**config.mk**
```make
export PLATFORM = ihp-sg13g2
export DESIGN_NAME = led_arbiter
export DESIGN_NICKNAME = d
export VERILOG_FILES = /design/src/rtl/led_arbiter.sv
export SDC_FILE = /design/constraint.sdc
export NUM_CORES = 1
export LEC_CHECK = 0
export BUFFER_PORTS_ARGS = -buffer_cell sg13g2_buf_2
export CAP_MARGIN = 10
export CORE_MARGIN = 20
export CORE_UTILIZATION = 45
export DETAILED_ROUTE_END_ITERATION = 7
export PLACE_DENSITY = 0.82
export SYNTH_ARGS = -nofsm -noshare
export SYNTH_HDL_FRONTEND = slang
export SYNTH_SLANG_ARGS = --single-unit
```
**constraint.sdc**
```tcl
create_clock -name clk -period 1.6 [get_ports clk]
set_input_delay 0.48 -clock clk [delete_from_list [all_inputs] [get_ports clk]]
set_output_delay 0.48 -clock clk [all_outputs]
set_load 0.03 [all_outputs]
```
**src/rtl/led_arbiter.sv**
```systemverilog
// -----------------------------------------------------------------------------
// led_arbiter
//   Round-robin arbiter that lends the 24 Io LEDs to one of four sources for a
//   time slice of DWELL_CYCLES clocks. The grant rotates only at slice expiry.
//   If the granted source drops its request, the grant is released and the
//   block re-arbitrates one cycle later. A freeze input stops the slice timer.
//
// Ports
//   clk        in   1   rising-edge clock (100 MHz onboard)
//   rst        in   1   synchronous, active-high reset
//   req        in   4   request bit per source
//   src_data   in  96   source i pattern in bits [24i+23:24i]
//   freeze     in   1   high = dwell counter holds, no rotation
//   grant      out  4   registered one-hot grant (zero when idle)
//   grant_id   out  2   registered granted index (zero when idle)
//   io_led     out 24   registered LED pattern, one cycle behind grant
//   dbg_state  out  1   FSM state (0 = IDLE, 1 = HOLD)
//   dbg_cnt    out 26   dwell counter
//
// Handshake: req is level-sensitive. A source keeps req high for as long as it
// wants the LEDs; grant is the only acknowledgement and there is no ready path.
// -----------------------------------------------------------------------------
module led_arbiter #(
    parameter int DWELL_CYCLES = 50000000
) (
    input  logic        clk,
    input  logic        rst,
    input  logic [3:0]  req,
    input  logic [95:0] src_data,
    input  logic        freeze,
    output logic [3:0]  grant,
    output logic [1:0]  grant_id,
    output logic [23:0] io_led,
    output logic        dbg_state,
    output logic [25:0] dbg_cnt
);

    typedef enum logic {
        S_IDLE = 1'b0,
        S_HOLD = 1'b1
    } state_t;

    localparam logic [25:0] CNT_LAST = 26'(DWELL_CYCLES - 1);

    state_t      r_state;
    logic [1:0]  r_ptr;
    logic [25:0] r_cnt;
    logic [3:0]  r_grant;
    logic [1:0]  r_grant_id;
    logic [23:0] r_io_led;

    state_t      w_state_nxt;
    logic [1:0]  w_ptr_nxt;
    logic [25:0] w_cnt_nxt;
    logic [3:0]  w_grant_nxt;
    logic [1:0]  w_grant_id_nxt;
    logic [23:0] w_io_led_nxt;

    logic [3:0]  w_search_req;
    logic        w_pick_valid;
    logic [1:0]  w_pick_id;
    logic [1:0]  w_idx;

    // Round-robin search starting at ptr+1. In HOLD, ptr equals the granted
    // index, so masking the current grant out of req leaves exactly the
    // "other pending requesters" in the same search order.
    always_comb begin
        w_search_req = (r_state == S_HOLD) ? (req & ~r_grant) : req;
        w_pick_valid = 1'b0;
        w_pick_id    = r_ptr;
        w_idx        = r_ptr;
        // Scan from the far end back towards ptr+1 so the nearest hit wins.
        for (int k = 4; k >= 1; k--) begin
            w_idx = r_ptr + 2'(k);
            if (w_search_req[w_idx]) begin
                w_pick_valid = 1'b1;
                w_pick_id    = w_idx;
            end
        end
    end

    // Next-state / next-output logic
    always_comb begin
        w_state_nxt    = r_state;
        w_ptr_nxt      = r_ptr;
        w_cnt_nxt      = r_cnt;
        w_grant_nxt    = r_grant;
        w_grant_id_nxt = r_grant_id;

        case (r_state)
            S_IDLE: begin
                w_cnt_nxt      = '0;
                w_grant_nxt    = '0;
                w_grant_id_nxt = '0;
                if (w_pick_valid) begin
                    w_state_nxt    = S_HOLD;
                    w_ptr_nxt      = w_pick_id;
                    w_grant_nxt    = 4'b0001 << w_pick_id;
                    w_grant_id_nxt = w_pick_id;
                end
            end
            S_HOLD: begin
                // Release beats expiry and freeze.
                if (!req[r_grant_id]) begin
                    w_state_nxt    = S_IDLE;
                    w_cnt_nxt      = '0;
                    w_grant_nxt    = '0;
                    w_grant_id_nxt = '0;
                end else if (freeze) begin
                    w_cnt_nxt = r_cnt;
                end else if (r_cnt == CNT_LAST) begin
                    w_cnt_nxt = '0;
                    if (w_pick_valid) begin
                        w_ptr_nxt      = w_pick_id;
                        w_grant_nxt    = 4'b0001 << w_pick_id;
                        w_grant_id_nxt = w_pick_id;
                    end
                end else begin
                    w_cnt_nxt = r_cnt + 26'd1;
                end
            end
            default: begin
                w_state_nxt    = S_IDLE;
                w_cnt_nxt      = '0;
                w_grant_nxt    = '0;
                w_grant_id_nxt = '0;
            end
        endcase
    end

    // LEDs follow the grant currently registered, hence the one-cycle lag.
    always_comb begin
        w_io_led_nxt = '0;
        if (r_grant != 4'b0000) begin
            case (r_grant_id)
                2'd0:    w_io_led_nxt = src_data[23:0];
                2'd1:    w_io_led_nxt = src_data[47:24];
                2'd2:    w_io_led_nxt = src_data[71:48];
                default: w_io_led_nxt = src_data[95:72];
            endcase
        end
    end

    always_ff @(posedge clk) begin
        if (rst) begin
            r_state    <= S_IDLE;
            r_ptr      <= 2'd3;   // first search then starts at source 0
            r_cnt      <= '0;
            r_grant    <= '0;
            r_grant_id <= '0;
            r_io_led   <= '0;
        end else begin
            r_state    <= w_state_nxt;
            r_ptr      <= w_ptr_nxt;
            r_cnt      <= w_cnt_nxt;
            r_grant    <= w_grant_nxt;
            r_grant_id <= w_grant_id_nxt;
            r_io_led   <= w_io_led_nxt;
        end
    end

    assign grant     = r_grant;
    assign grant_id  = r_grant_id;
    assign io_led    = r_io_led;
    assign dbg_state = (r_state == S_HOLD);
    assign dbg_cnt   = r_cnt;

endmodule

```
# After elaboration in Yosys (flattened, before gate mapping)
# Cells that the tools add are included.
dict set report totals {
  ff_bits 59
  latch_bits 0
  ramBits 0
  romBits 0
  in_bits 103
  out_inout_bits 57
  word_cells 77
  n_memories 0
}
dict set report op_classes {
  add_sub_neg 4
  mul 0
  n_div 0
  order_cmp 5
  n_eq_ne 9
  shifts 1
  mux 43
  bitwise 4
  reduce_logical 5
}
# operator n
set op_table {}
lappend op_table {{$mux W26} 3}
lappend op_table {{$pmux W24 S3} 1}
lappend op_table {{$pmux W26 S2} 1}
lappend op_table {{$add A26 B1 Y26 const B} 1}
lappend op_table {{$eq A26 B26 Y1 const B} 1}
lappend op_table {{$mux W2} 12}
lappend op_table {{$mux W4} 6}
lappend op_table {{$lt A2 B3 Y1 const B} 5}
lappend op_table {{$mux W1} 11}
lappend op_table {{$bmux W1 S2} 5}
lappend op_table {{$pmux W2 S2} 2}
lappend op_table {{$pmux W4 S2} 1}
lappend op_table {{$ne A3 B3 Y1 const B} 2}
lappend op_table {{$reduce_and A3 Y1} 2}
lappend op_table {{$add A2 B2 Y2 const B} 2}
lappend op_table {{$and A4 B4 Y4} 1}
lappend op_table {{$ne A2 B1 Y1 const B} 2}
lappend op_table {{$not A4 Y4} 1}
lappend op_table {{$reduce_bool A4 Y1} 1}
lappend op_table {{$shl A1 B2 Y4 const A} 1}
lappend op_table {{$ne A3 B2 Y1 const B} 1}
lappend op_table {{$add A2 B1 Y2 const B} 1}
lappend op_table {{$eq A2 B1 Y1 const B} 1}
lappend op_table {{$eq A2 B2 Y1 const B} 1}
lappend op_table {{other kinds (5)} 6}

# Longest topological paths before layout
# Gate-level depths: netlist of run 1.
dict set report logic_depth {
  ltp_word 14
  mapped_depth 9
  mapped_depth_nobuf 6
}

# Worst setup path before layout of run 1
# OpenSTA, ideal clock, no wires.
dict set report synth_timing {
  kind {input -> register}
  start {input req[1]}
  end {register r_cnt[15] (netlist: dbg_cnt[15])}
  setup_time_ps 128
  arrival_time_ps 1358
  t_required_ps 1472
  setup_slack_ps 114
  path_stages 8
  path_buffers 2
  path_cell_list {mux4_1 -> nand2_1 -> or2_1 -> buf_4 -> nor3_2 -> buf_2 -> nand4_1 -> o21ai_1}
}
dict set report synth_between {
  elab_chain_len 4
  word_cells_on_any_way 5
  cone_classes {1 x eq/ne; 4 x mux}
}
# item line
set synth_rtl {}
lappend synth_rtl {{from (decl)} 28} ;# input logic [3:0] req,
lappend synth_rtl {{$bmux W1 S2 *} 104} ;# if (!req[r_grant_id]) begin
lappend synth_rtl {{$mux W1 (not written as such) *} 104}
lappend synth_rtl {{$mux W26} 104}
lappend synth_rtl {{$pmux W26 S2} 90} ;# case (r_state)
lappend synth_rtl {{to (signal assigned)} 155} ;# r_cnt <= w_cnt_nxt;
lappend synth_rtl {{to (decl)} 47} ;# logic [25:0] r_cnt;
# Every way passes the cells marked *; elsewhere a longest branch is shown, timed or not. The select of a mux whose other input is x is not followed.
# A chain may end at the register's enable or synchronous reset.

# Worst setup path after layout of run 1
dict set report layout_timing {
  start {register r_cnt[4] (netlist: dbg_cnt[4])}
  end {register r_cnt[23] (netlist: dbg_cnt[23])}
}
dict set report layout_between {
  elab_chain_len 5
  word_cells_on_any_way 6
  cone_classes {1 x add/sub; 1 x eq/ne; 4 x mux}
}
# item line
set layout_rtl {}
lappend layout_rtl {{$add A26 B1 Y26 / $eq A26 B26 Y1 (equally long branches)} {119, 111}}
lappend layout_rtl {{$mux W26 *} 111} ;# end else if (r_cnt == CNT_LAST) begin
lappend layout_rtl {{$mux W26 *} 109} ;# end else if (freeze) begin
lappend layout_rtl {{$mux W26 *} 104}
lappend layout_rtl {{$pmux W26 S2 *} 90}
# Marked as above.

==> results of run 1 <==
[worst max-delay path, stage by stage, from the launching register on]
cell	delay, ns
dfrbpq_1	0.22
and3_1	0.16
nand4_1	0.15
buf_4	0.12
buf_1	0.10
nor4_1	0.21
nor3_2	0.08
buf_1	0.12
a21oi_1	0.11
o21ai_1	0.08
[routing by layer]
metal	up-vias	share of wire	global-route usage
Metal1	1642	-	-
Metal2	1443	0.62	0.275
Metal3	119	0.34	0.109
Metal4	0	0.044	0
Metal5	-	0	0
[flip-flops by register name (all words and copies together), names as in the netlist]
register   cells
grant_id       2
r_ptr          2
dbg_cnt       26
io_led        24
grant          4
dbg_state      1
[worst max path at each step]
stage	slack, ns	from	cells after the start	endpoint
6_report	0.11	dbg_cnt[4]$_SDFFE_PP0P_	9	dbg_cnt[23]$_SDFFE_PP0P_
2_1_floorplan	0.11	req[1]	8	dbg_cnt[15]$_SDFFE_PP0P_
5_1_grt	-0.02	dbg_cnt[4]$_SDFFE_PP0P_	9	dbg_cnt[23]$_SDFFE_PP0P_
4_1_cts	0.05	dbg_cnt[4]$_SDFFE_PP0P_	8	dbg_cnt[23]$_SDFFE_PP0P_
3_3_place_gp	0.04	req[1]	8	dbg_cnt[23]$_SDFFE_PP0P_
3_5_place_dp	-0.02	req[1]	8	dbg_cnt[23]$_SDFFE_PP0P_
[Yosys cell counts, drive strengths merged]
cell	count	area, um^2
or2	3	29.0
and2	30	272
nor3	5	59.9
and3	4	50.8
nand2	25	181
tiehi	1	7.26
nand2b	9	81.6
a221oi	5	72.6
or3	2	25.4
a22oi	4	43.4
buf	16	163
and4	1	14.5
nor4	5	65.3
a21o	1	12.7
nand3b	7	88.9
mux2	1	18.1
inv	12	65.3
nor2	26	192
nand3	11	99.8
o21ai	7	63.5
or4	1	14.5
xor2	9	131
dfrbpq	59	2890
a21oi	21	191
nand4	9	98.0
nor2b	6	54.4
xnor2	8	116
mux4	25	953
[repair_timing]
action / 4_1_cts / 5_1_grt
setup buffers: 0 / 1
endpoints found under the hold margin: 0 / 0
setup endpoints to repair: 0 / 8
[per-stage QoR]
step / setup slack (ns) / instance area [um^2]
2_1_floorplan: 0.114 / 6480
3_3_place_gp: 0.0446 / 7990
3_5_place_dp: -0.0183 / 7990
4_1_cts: 0.0529 / 8410
5_1_grt: -0.0243 / 8420
6_report: 0.111 / 8420
[report_power, final]
part | total (mW) | internal [mW] | switching (mW)
sequential | 2.15 | 2.12 | 0.0359
clock | 1.18 | 0.760 | 0.417
combinational | 0.652 | 0.332 | 0.320
total | 3.98 | 3.21 | 0.772
[layout make-up]
type,instances,share of cell area
clock buffers,17,0.0465
clock inverters,5,0.00323
inverters,12,0.00776
multi-input cells,225,0.348
flip-flops and latches,59,0.343
tie cells,59,0.0508
repair buffers,192,0.201
[cell families (layout without fill, tap and decap cells)]
family / Yosys count / in the layout
other cells: 1 / 59
mux: 26 / 26
buf+inv: 28 / 226
flops: 59 / 59
xor+xnor: 17 / 17
compound gates: 38 / 38
simple gates: 144 / 144
==> flow_summary_export.csv, run 1 <==
group,metric,value,unit
worst_setup_path,critPathCaptureType,"flop",
synth,synth-xor-area-share,0.0408,
finish,final_common_cell,"buf_2",
power_and_ir_drop,leakage,309,nW
min_path,hp-start,"dbg_cnt[21]$_SDFFE_PP0P_",
route,drtAntennaViolNets,0,
cts,cts.clk_slew.worst_paths,0.03,ns
die,rows,29,
finish,final_cell_mix,"160 x buf_2, 59 x dfrbpq_1, 59 x tiehi",
worst_setup_path,critPathMaxFanout,5,
global_routing,grt_pass1_wl,23600,um
route,wire_per_inst,28.5,um
die,start_util,0.477,
cts,cts_buffers,17,
power_and_ir_drop,ir_worst_vdd,4830,uV
cts,cts_tree,"built",
finish,layout.nets,669,
cts,cts_hold_buf,0,
global_routing,track_usage,0.0908,
route,vias,3204,
synth,synth_area,6050,um^2
synth,ys_types,35,
finish,seqCellArea,2890,um^2
outcome,outcome,"complete, but fails checks",
die,die_x,156,um
die,core,12700,um^2
timing,setup_tns,0,ns
synth,synth_mux_area_frac,0.160,
min_path,hold_path_class,"reg2reg",
route,wl_metal2,10000,um
route,dr_wl_metal4,719,um
worst_setup_path,start_kind,"flop",
synth,synth_comb_area_leader,"simple AND/OR/NAND/NOR gates",
cts,cts_sinks,59,
worst_setup_path,worstPathArrival,1.69,ns
route,wl_metal3,5460,um
cts,clockBufferDepth,2,
synth,avgSynthCellArea,19.3,um^2
route,via_per_inst,5.63,
flow_run,maxCapViolCount,0,
timing,drv_fanout,1,
route,drt_wl_total,16200,um
worst_setup_path,r2r_end,"dbg_cnt[23]$_SDFFE_PP0P_",
power_and_ir_drop,power_density,473,nW/um^2
timing,finalHoldViolCount,0,
finish,syn_to_final_growth,39.1,%
timing,finalClockSkew,0.00303,ns
finish,multi_input_area,2930,um^2
timing,final-setup-viol-count,0,
placed_design,dpl.cell_count,546,
finish,stdcell_count,569,
cts,ctsResizeCount,0,
worst_setup_path,r2r_start,"dbg_cnt[4]$_SDFFE_PP0P_",
placed_design,hpwl,13700,um
timing,tightest_slew,0.380,ns
worst_setup_path,critPathKind,"reg2reg",
timing,fmax,672,MHz
synth,synthSimpleGateAreaFrac,0.219,
timing,relSlewSlack,0.849,
synth,yosysWarnings,1,
synth,syn_inst,313,
global_routing,antenna_found_initial,0,
worst_setup_path,worstPathRequired,1.80,ns
finish,diodes,0,
synth,ys_seq_area_frac,0.477,
placed_design,port_buffers,159,
power_and_ir_drop,p_total,3.98,mW
worst_setup_path,rrSetupSlack,0.11,ns
outcome,violations,"fanout limit",
die,io_pins,160,
synth,ys_seq_elements,59,
route,dr.pass1.iters,4,
cts,insertion_delay,0.33,ns
min_path,hold_path_depth,1,
timing,timing.hold.ws,0.341,ns
cts,clockRootBuffer,"buf_4",
finish,fillers,679,
route,dr.first_iter.drc_count,168,
die,dieArea,24300,um^2
global_routing,grt_overflow,0,
die,nWellTaps,0,
global_routing,grt_max_degree,17,
global_routing,first_global_vias,3214,
timing,period_needed,1.49,ns
timing,drv_slew,0,
synth,synth-compound-area-share,0.0632,
worst_setup_path,r2r_cells,9,
cts,cts_max_level,4,
finish,drive_gt1_frac,0.322,
route,drc,0,
min_path,hold_end,"dbg_cnt[21]$_SDFFE_PP0P_",
die,die_height,156,um
timing,fin_crit_sh,0.931,
placed_design,gp_congestion,0.520,
finish,final_util,0.664,
Power figures use the tool's default switching activity.
==> run 2, diff against run 1 <==
==> config.mk (replaced) <==
export PLATFORM = ihp-sg13g2
export DESIGN_NAME = led_arbiter
export DESIGN_NICKNAME = d
export VERILOG_FILES = /design/src/rtl/led_arbiter.sv
export SDC_FILE = /design/constraint.sdc
export NUM_CORES = 1
export LEC_CHECK = 0
export CAP_MARGIN = 10
export CORE_MARGIN = 20
export CORE_UTILIZATION = 45
export DETAILED_ROUTE_END_ITERATION = 7
export DONT_BUFFER_PORTS = 1
export PLACE_DENSITY = 0.68
export SYNTH_ARGS = -nofsm -noshare
export SYNTH_HDL_FRONTEND = slang
export SYNTH_SLANG_ARGS = --single-unit
==> flow_summary_export.csv, run 2 (synthesis gave the netlist of run 1 again) <==
group,metric,value,unit
power_and_ir_drop,power_density,538,nW/um^2
cts,cts_buffers,17,
timing,fmax,669,MHz
global_routing,antenna_found_initial,0,
worst_setup_path,r2r_end,"dbg_cnt[15]$_SDFFE_PP0P_",
min_path,hp-start,"rst",
timing,fin_crit_sh,0.934,
global_routing,track_usage,0.0775,
route,via_per_inst,6.03,
placed_design,dpl.cell_count,412,
route,wire_per_inst,31.3,um
route,vias,2615,
worst_setup_path,path_cells,"buf_1, buf_2",
worst_setup_path,worstPathRequired,1.12,ns
worst_setup_path,r2r_start,"dbg_cnt[4]$_SDFFE_PP0P_",
die,die_height,156,um
worst_setup_path,worstPathArrival,1.01,ns
timing,relSlewSlack,0.845,
finish,final_area,7180,um^2
placed_design,port_buffers,0,
cts,cts_tree,"built",
worst_setup_path,critPathMaxFanout,8,
placed_design,hpwl,11500,um
cts,cts_hold_buf,0,
route,dr.first_iter.drc_count,121,
finish,final_util,0.566,
timing,period_needed,1.49,ns
placed_design,postPlaceCellArea,6750,um^2
finish,multi_input_area,2930,um^2
timing,fin_ws,0.106,ns
cts,cts.clk_slew.worst_paths,0.03,ns
worst_setup_path,crit_family,"buffers and inverters",
global_routing,grt_pass1_wl,20200,um
placed_design,gp_congestion,0.564,
timing,grt_setup_unrepaired,"no",
route,wl_metal2,7800,um
route,drc,0,
worst_setup_path,critPathCaptureType,"primary output",
die,start_util,0.477,
finish,diodes,0,
die,nWellTaps,0,
worst_setup_path,start_kind,"flop",
route,dr_wl_metal4,223,um
timing,drv_fanout,1,
timing,drv_slew,0,
worst_setup_path,r2r_cells,9,
finish,syn_to_final_growth,18.6,%
power_and_ir_drop,ir_worst_vdd,10100,uV
finish,final_cell_mix,"59 x dfrbpq_1, 59 x tiehi, 51 x buf_1",
global_routing,grt_max_degree,17,
worst_setup_path,cp_slowest_cell,"buf_2",
cts,clockRootBuffer,"buf_4",
worst_setup_path,rrSetupSlack,0.13,ns
power_and_ir_drop,p_total,3.86,mW
worst_setup_path,path_buf_inv,2,
cts,cts_sinks,59,
die,io_pins,160,
min_path,hold_end,"grant[1]$_SDFFE_PP0P_",
die,rows,29,
power_and_ir_drop,leakage,374,nW
placed_design,dp_slack,-0.00912,ns
route,drtAntennaViolNets,0,
die,dieArea,24300,um^2
cts,clockBufferDepth,2,
finish,layout.nets,534,
finish,largest_reg_flops,26,
route,dr.pass1.iters,4,
cts,insertion_delay,0.33,ns
min_path,hold_path_class,"in2reg",
worst_setup_path,critPathKind,"reg2out",
route,drt_wl_total,13600,um
die,core,12700,um^2
flow_run,maxCapViolCount,0,
finish,fillers,695,
route,wl_metal3,5540,um
global_routing,first_global_vias,2772,
timing,final-setup-viol-count,0,
finish,seqCellArea,2890,um^2
worst_setup_path,cpPeakStageDelay,0.25,ns
timing,tightest_slew,0.390,ns
timing,finalHoldViolCount,0,
cts,cts_setup_buffers,0,
outcome,violations,"fanout limit",
cts,cts_max_level,4,
timing,finalClockSkew,0.00412,ns
finish,stdcell_count,434,
outcome,outcome,"complete, but fails checks",
die,die_x,156,um
global_routing,grt_overflow,0,
finish,drive_gt1_frac,0.0645,
min_path,hold_path_depth,1,
-- run 2: changes by cell type in the layout (fill, tap and decap cells not counted), sizes merged --
cell / previous run / this run
buf: 209 / 74
-- run 2: final cells by class --
class	count	area share
Clock buffer	17	0.0546
Timing Repair Buffer	57	0.0627
Clock inverter	5	0.00379
Inverter	12	0.00910
Sequential cell	59	0.402
Multi-Input combinational cell	225	0.408
Tie cell	59	0.0596
-- run 2: through the flow --
| stage | hold WS [ns] | setup TNS, ns |
|---|---|---|
| 3_3_place_gp | 0.315 | 0 |
| 5_1_grt | 0.189 | 0 |
| 3_5_place_dp | 0.318 | -0.00912 |
| 2_1_floorplan | 0.319 | 0 |
| 6_report | 0.206 | 0 |
| 4_1_cts | 0.202 | 0 |
-- run 2: how the worst max path moves through the flow --
stage	cells past startpoint	startpoint	end
after CTS	3	grant_id[1]$_SDFFE_PP0P_	grant_id[1]
after global routing	8	dbg_cnt[4]$_SDFFE_PP0P_	dbg_cnt[23]$_SDFFE_PP0P_
after global placement	7	req[1]	dbg_cnt[14]$_SDFFE_PP0P_
after detailed placement	7	req[1]	dbg_cnt[15]$_SDFFE_PP0P_
final	2	grant_id[0]$_SDFFE_PP0P_	grant_id[0]
after floorplan	8	req[1]	dbg_cnt[15]$_SDFFE_PP0P_
-- run 2: power breakdown --
group          internal [mW]  switching (mW)
clock                  0.761           0.433
combinational          0.242           0.203
sequential              2.12           0.101
total                   3.12           0.738
-- run 2: repair_timing --
action / CTS / global route
resized for setup: 3 / 1
endpoints found under the setup margin: 2 / 1
hold endpoints to repair: 0 / 0
-- run 2: per-layer routing --
| layer | part of all wire | GRT usage | up-vias |
|---|---|---|---|
| Metal3 | 0.41 | 0.114 | 48 |
| Metal1 | - | - | 1380 |
| Metal2 | 0.58 | 0.207 | 1187 |
| Metal4 | 0.016 | 0 | 0 |
| Metal5 | 0 | 0 | - |
==> run 3, diff against run 2 <==
--- a/config.mk
+++ b/config.mk
@@ -7,10 +7,10 @@
 export LEC_CHECK = 0
 export CAP_MARGIN = 10
 export CORE_MARGIN = 20
-export CORE_UTILIZATION = 45
+export CORE_UTILIZATION = 40
 export DETAILED_ROUTE_END_ITERATION = 7
 export DONT_BUFFER_PORTS = 1
-export PLACE_DENSITY = 0.68
+export PLACE_DENSITY = 0.64
 export SYNTH_ARGS = -nofsm -noshare
 export SYNTH_HDL_FRONTEND = slang
 export SYNTH_SLANG_ARGS = --single-unit
==> constraint.sdc (replaced) <==
create_clock -name clk -period 1.3 [get_ports clk]
set_input_delay 0.39 -clock clk [delete_from_list [all_inputs] [get_ports clk]]
set_output_delay 0.39 -clock clk [all_outputs]
set_load 0.03 [all_outputs]
==> flow_summary_export.csv, run 3 (synthesis gave the netlist of run 1 again) <==
group,metric,value,unit
finish,layout.nets,561,
die,die_x,163,um
power_and_ir_drop,ir_worst_vdd,10900,uV
worst_setup_path,r2r_cells,8,
timing,relSlewSlack,0.882,
die,io_pins,160,
worst_setup_path,critPathMaxFanout,5,
finish,final_cell_mix,"73 x buf_1, 59 x tiehi, 44 x dfrbpq_1",
cts,cts_buffers,17,
cts,cts_sinks,59,
timing,drv_slew,0,
timing,drv_fanout,1,
timing,tightest_slew,0.297,ns
worst_setup_path,cp_common_cell,"nand4_1",
global_routing,grt_pass1_wl,20800,um
placed_design,dp_slack,-0.101,ns
route,drt_wl_total,14400,um
timing,setup_tns,0,ns
timing,fin_ws,0.0168,ns
finish,fillers,819,
outcome,outcome,"complete, but fails checks",
worst_setup_path,critPathKind,"reg2reg",
worst_setup_path,cp_slowest_cell,"dfrbpq_2",
timing,fin_crit_sh,0.987,
die,dieArea,26600,um^2
worst_setup_path,rrSetupSlack,0.02,ns
worst_setup_path,worstPathRequired,1.52,ns
finish,multi_input_area,2980,um^2
cts,cts_tree,"built",
power_and_ir_drop,power_density,642,nW/um^2
finish,syn_to_final_growth,26.5,%
finish,drive_gt1_frac,0.149,
finish,diodes,0,
placed_design,hpwl,11900,um
cts,clockRootBuffer,"buf_4",
die,nWellTaps,0,
min_path,hold_path_depth,1,
worst_setup_path,start_kind,"flop",
finish,final_common_cell,"buf_1",
timing,fmax,779,MHz
route,vias,2736,
global_routing,track_usage,0.0734,
power_and_ir_drop,leakage,454,nW
cts,cts.clk_slew.worst_paths,0.03,ns
global_routing,antenna_found_initial,0,
placed_design,gp_congestion,0.555,
global_routing,grt_overflow,0,
timing,finalHoldViolCount,0,
worst_setup_path,cpPeakStageDelay,0.18,ns
route,dr.pass1.iters,4,
timing,period_needed,1.28,ns
cts,cts_hold_buf,0,
route,via_per_inst,5.81,
worst_setup_path,path_cells,"and3_1, nand4_1, buf_2, nor4_2, buf_1, nand4_1, xor2_1, nor2_2",
die,rows,31,
worst_setup_path,critPathCaptureType,"flop",
global_routing,grt_max_degree,17,
timing,finalClockSkew,0.0150,ns
min_path,hp-start,"rst",
die,die_height,163,um
worst_setup_path,worstPathArrival,1.50,ns
min_path,hold_path_class,"in2reg",
cts,insertion_delay,0.34,ns
finish,largest_reg_flops,26,
min_path,hold_end,"grant[3]$_SDFFE_PP0P_",
cts,cts_max_level,4,
timing,grt_setup_unrepaired,"yes",
worst_setup_path,r2r_end,"dbg_cnt[22]$_SDFFE_PP0P_",
finish,seqCellArea,2920,um^2
route,wire_per_inst,30.6,um
outcome,violations,"fanout limit",
route,dr.first_iter.drc_count,118,
cts,clockBufferDepth,2,
route,drtAntennaViolNets,0,
timing,final-setup-viol-count,0,
flow_run,maxCapViolCount,0,
placed_design,port_buffers,0,
worst_setup_path,r2r_start,"dbg_cnt[6]$_SDFFE_PP0P_",
die,start_util,0.422,
die,core,14300,um^2
route,drc,0,
global_routing,first_global_vias,2752,
-- run 3: changes by cell type in the layout (fill, tap and decap cells not counted), moves of 5 or more --
cell      change
dfrbpq_1     -15
buf_8         +5
buf_1        +22
buf_2        +10
dfrbpq_2     +15
-- run 3: power breakdown --
group	total [mW]	switching, mW	internal (mW)
registers	2.74	0.125	2.61
clock network	1.59	0.567	1.02
logic	0.592	0.261	0.331
-- run 3: area by class of cell --
cell class,instances,area share
clock buffers,27,0.0606
clock inverters,5,0.00355
inverters,12,0.00877
multi-input cells,225,0.389
flip-flops and latches,59,0.381
tie cells,59,0.0559
repair buffers,84,0.101
-- run 3: worst max-delay path by stage --
| stage | start | end | cells after the start |
|---|---|---|---|
| after floorplan | req[1] | dbg_cnt[15]$_SDFFE_PP0P_ | 8 |
| after global placement | freeze | grant[0]$_SDFFE_PP0P_ | 6 |
| after detailed placement | freeze | grant[1]$_SDFFE_PP0P_ | 6 |
| after CTS | dbg_cnt[6]$_SDFFE_PP0P_ | dbg_cnt[21]$_SDFFE_PP0P_ | 8 |
| after global routing | dbg_cnt[20]$_SDFFE_PP0P_ | grant[1]$_SDFFE_PP0P_ | 7 |
| final | dbg_cnt[6]$_SDFFE_PP0P_ | dbg_cnt[22]$_SDFFE_PP0P_ | 8 |
-- run 3: timing repair --
item                       CTS  global route
setup buffers                2            10
gates resized for setup     12            20
setup endpoints to repair    7            23
pin swaps                    1            13
cloned                       0             0
-- run 3: layer usage --
metal   vias up  routed length (um)  GRT usage  share of wire
Metal1     1443                   -          -              -
Metal2     1220                8180      0.197           0.57
Metal3       73                5840      0.107           0.41
Metal4        0                 399          0          0.028
Metal5        -                   0          0              0
-- run 3: per-stage QoR --
step / power, mW / std cells / hold WS [ns] / util / instance area, um^2
after floorplan: 3.20 / 371 / 0.319 / - / 6520
after global placement: 3.31 / 427 / 0.341 / 0.482 / 6920
after detailed placement: 3.32 / 427 / 0.335 / 0.482 / 6920
after CTS: 4.96 / 461 / 0.107 / 0.522 / 7490
after global routing: 5.11 / 471 / 0.0938 / 0.534 / 7660
final: 4.92 / 471 / 0.112 / 0.534 / 7660
-- run 3: worst max-delay path, delay by kind of cell, from the launching register on --
kind,cells,cell delay (ns)
and+or+nand+nor,5,0.60
buffers and inverters,2,0.25
DFF,1,0.18
xor gates and xnor gates,1,0.14
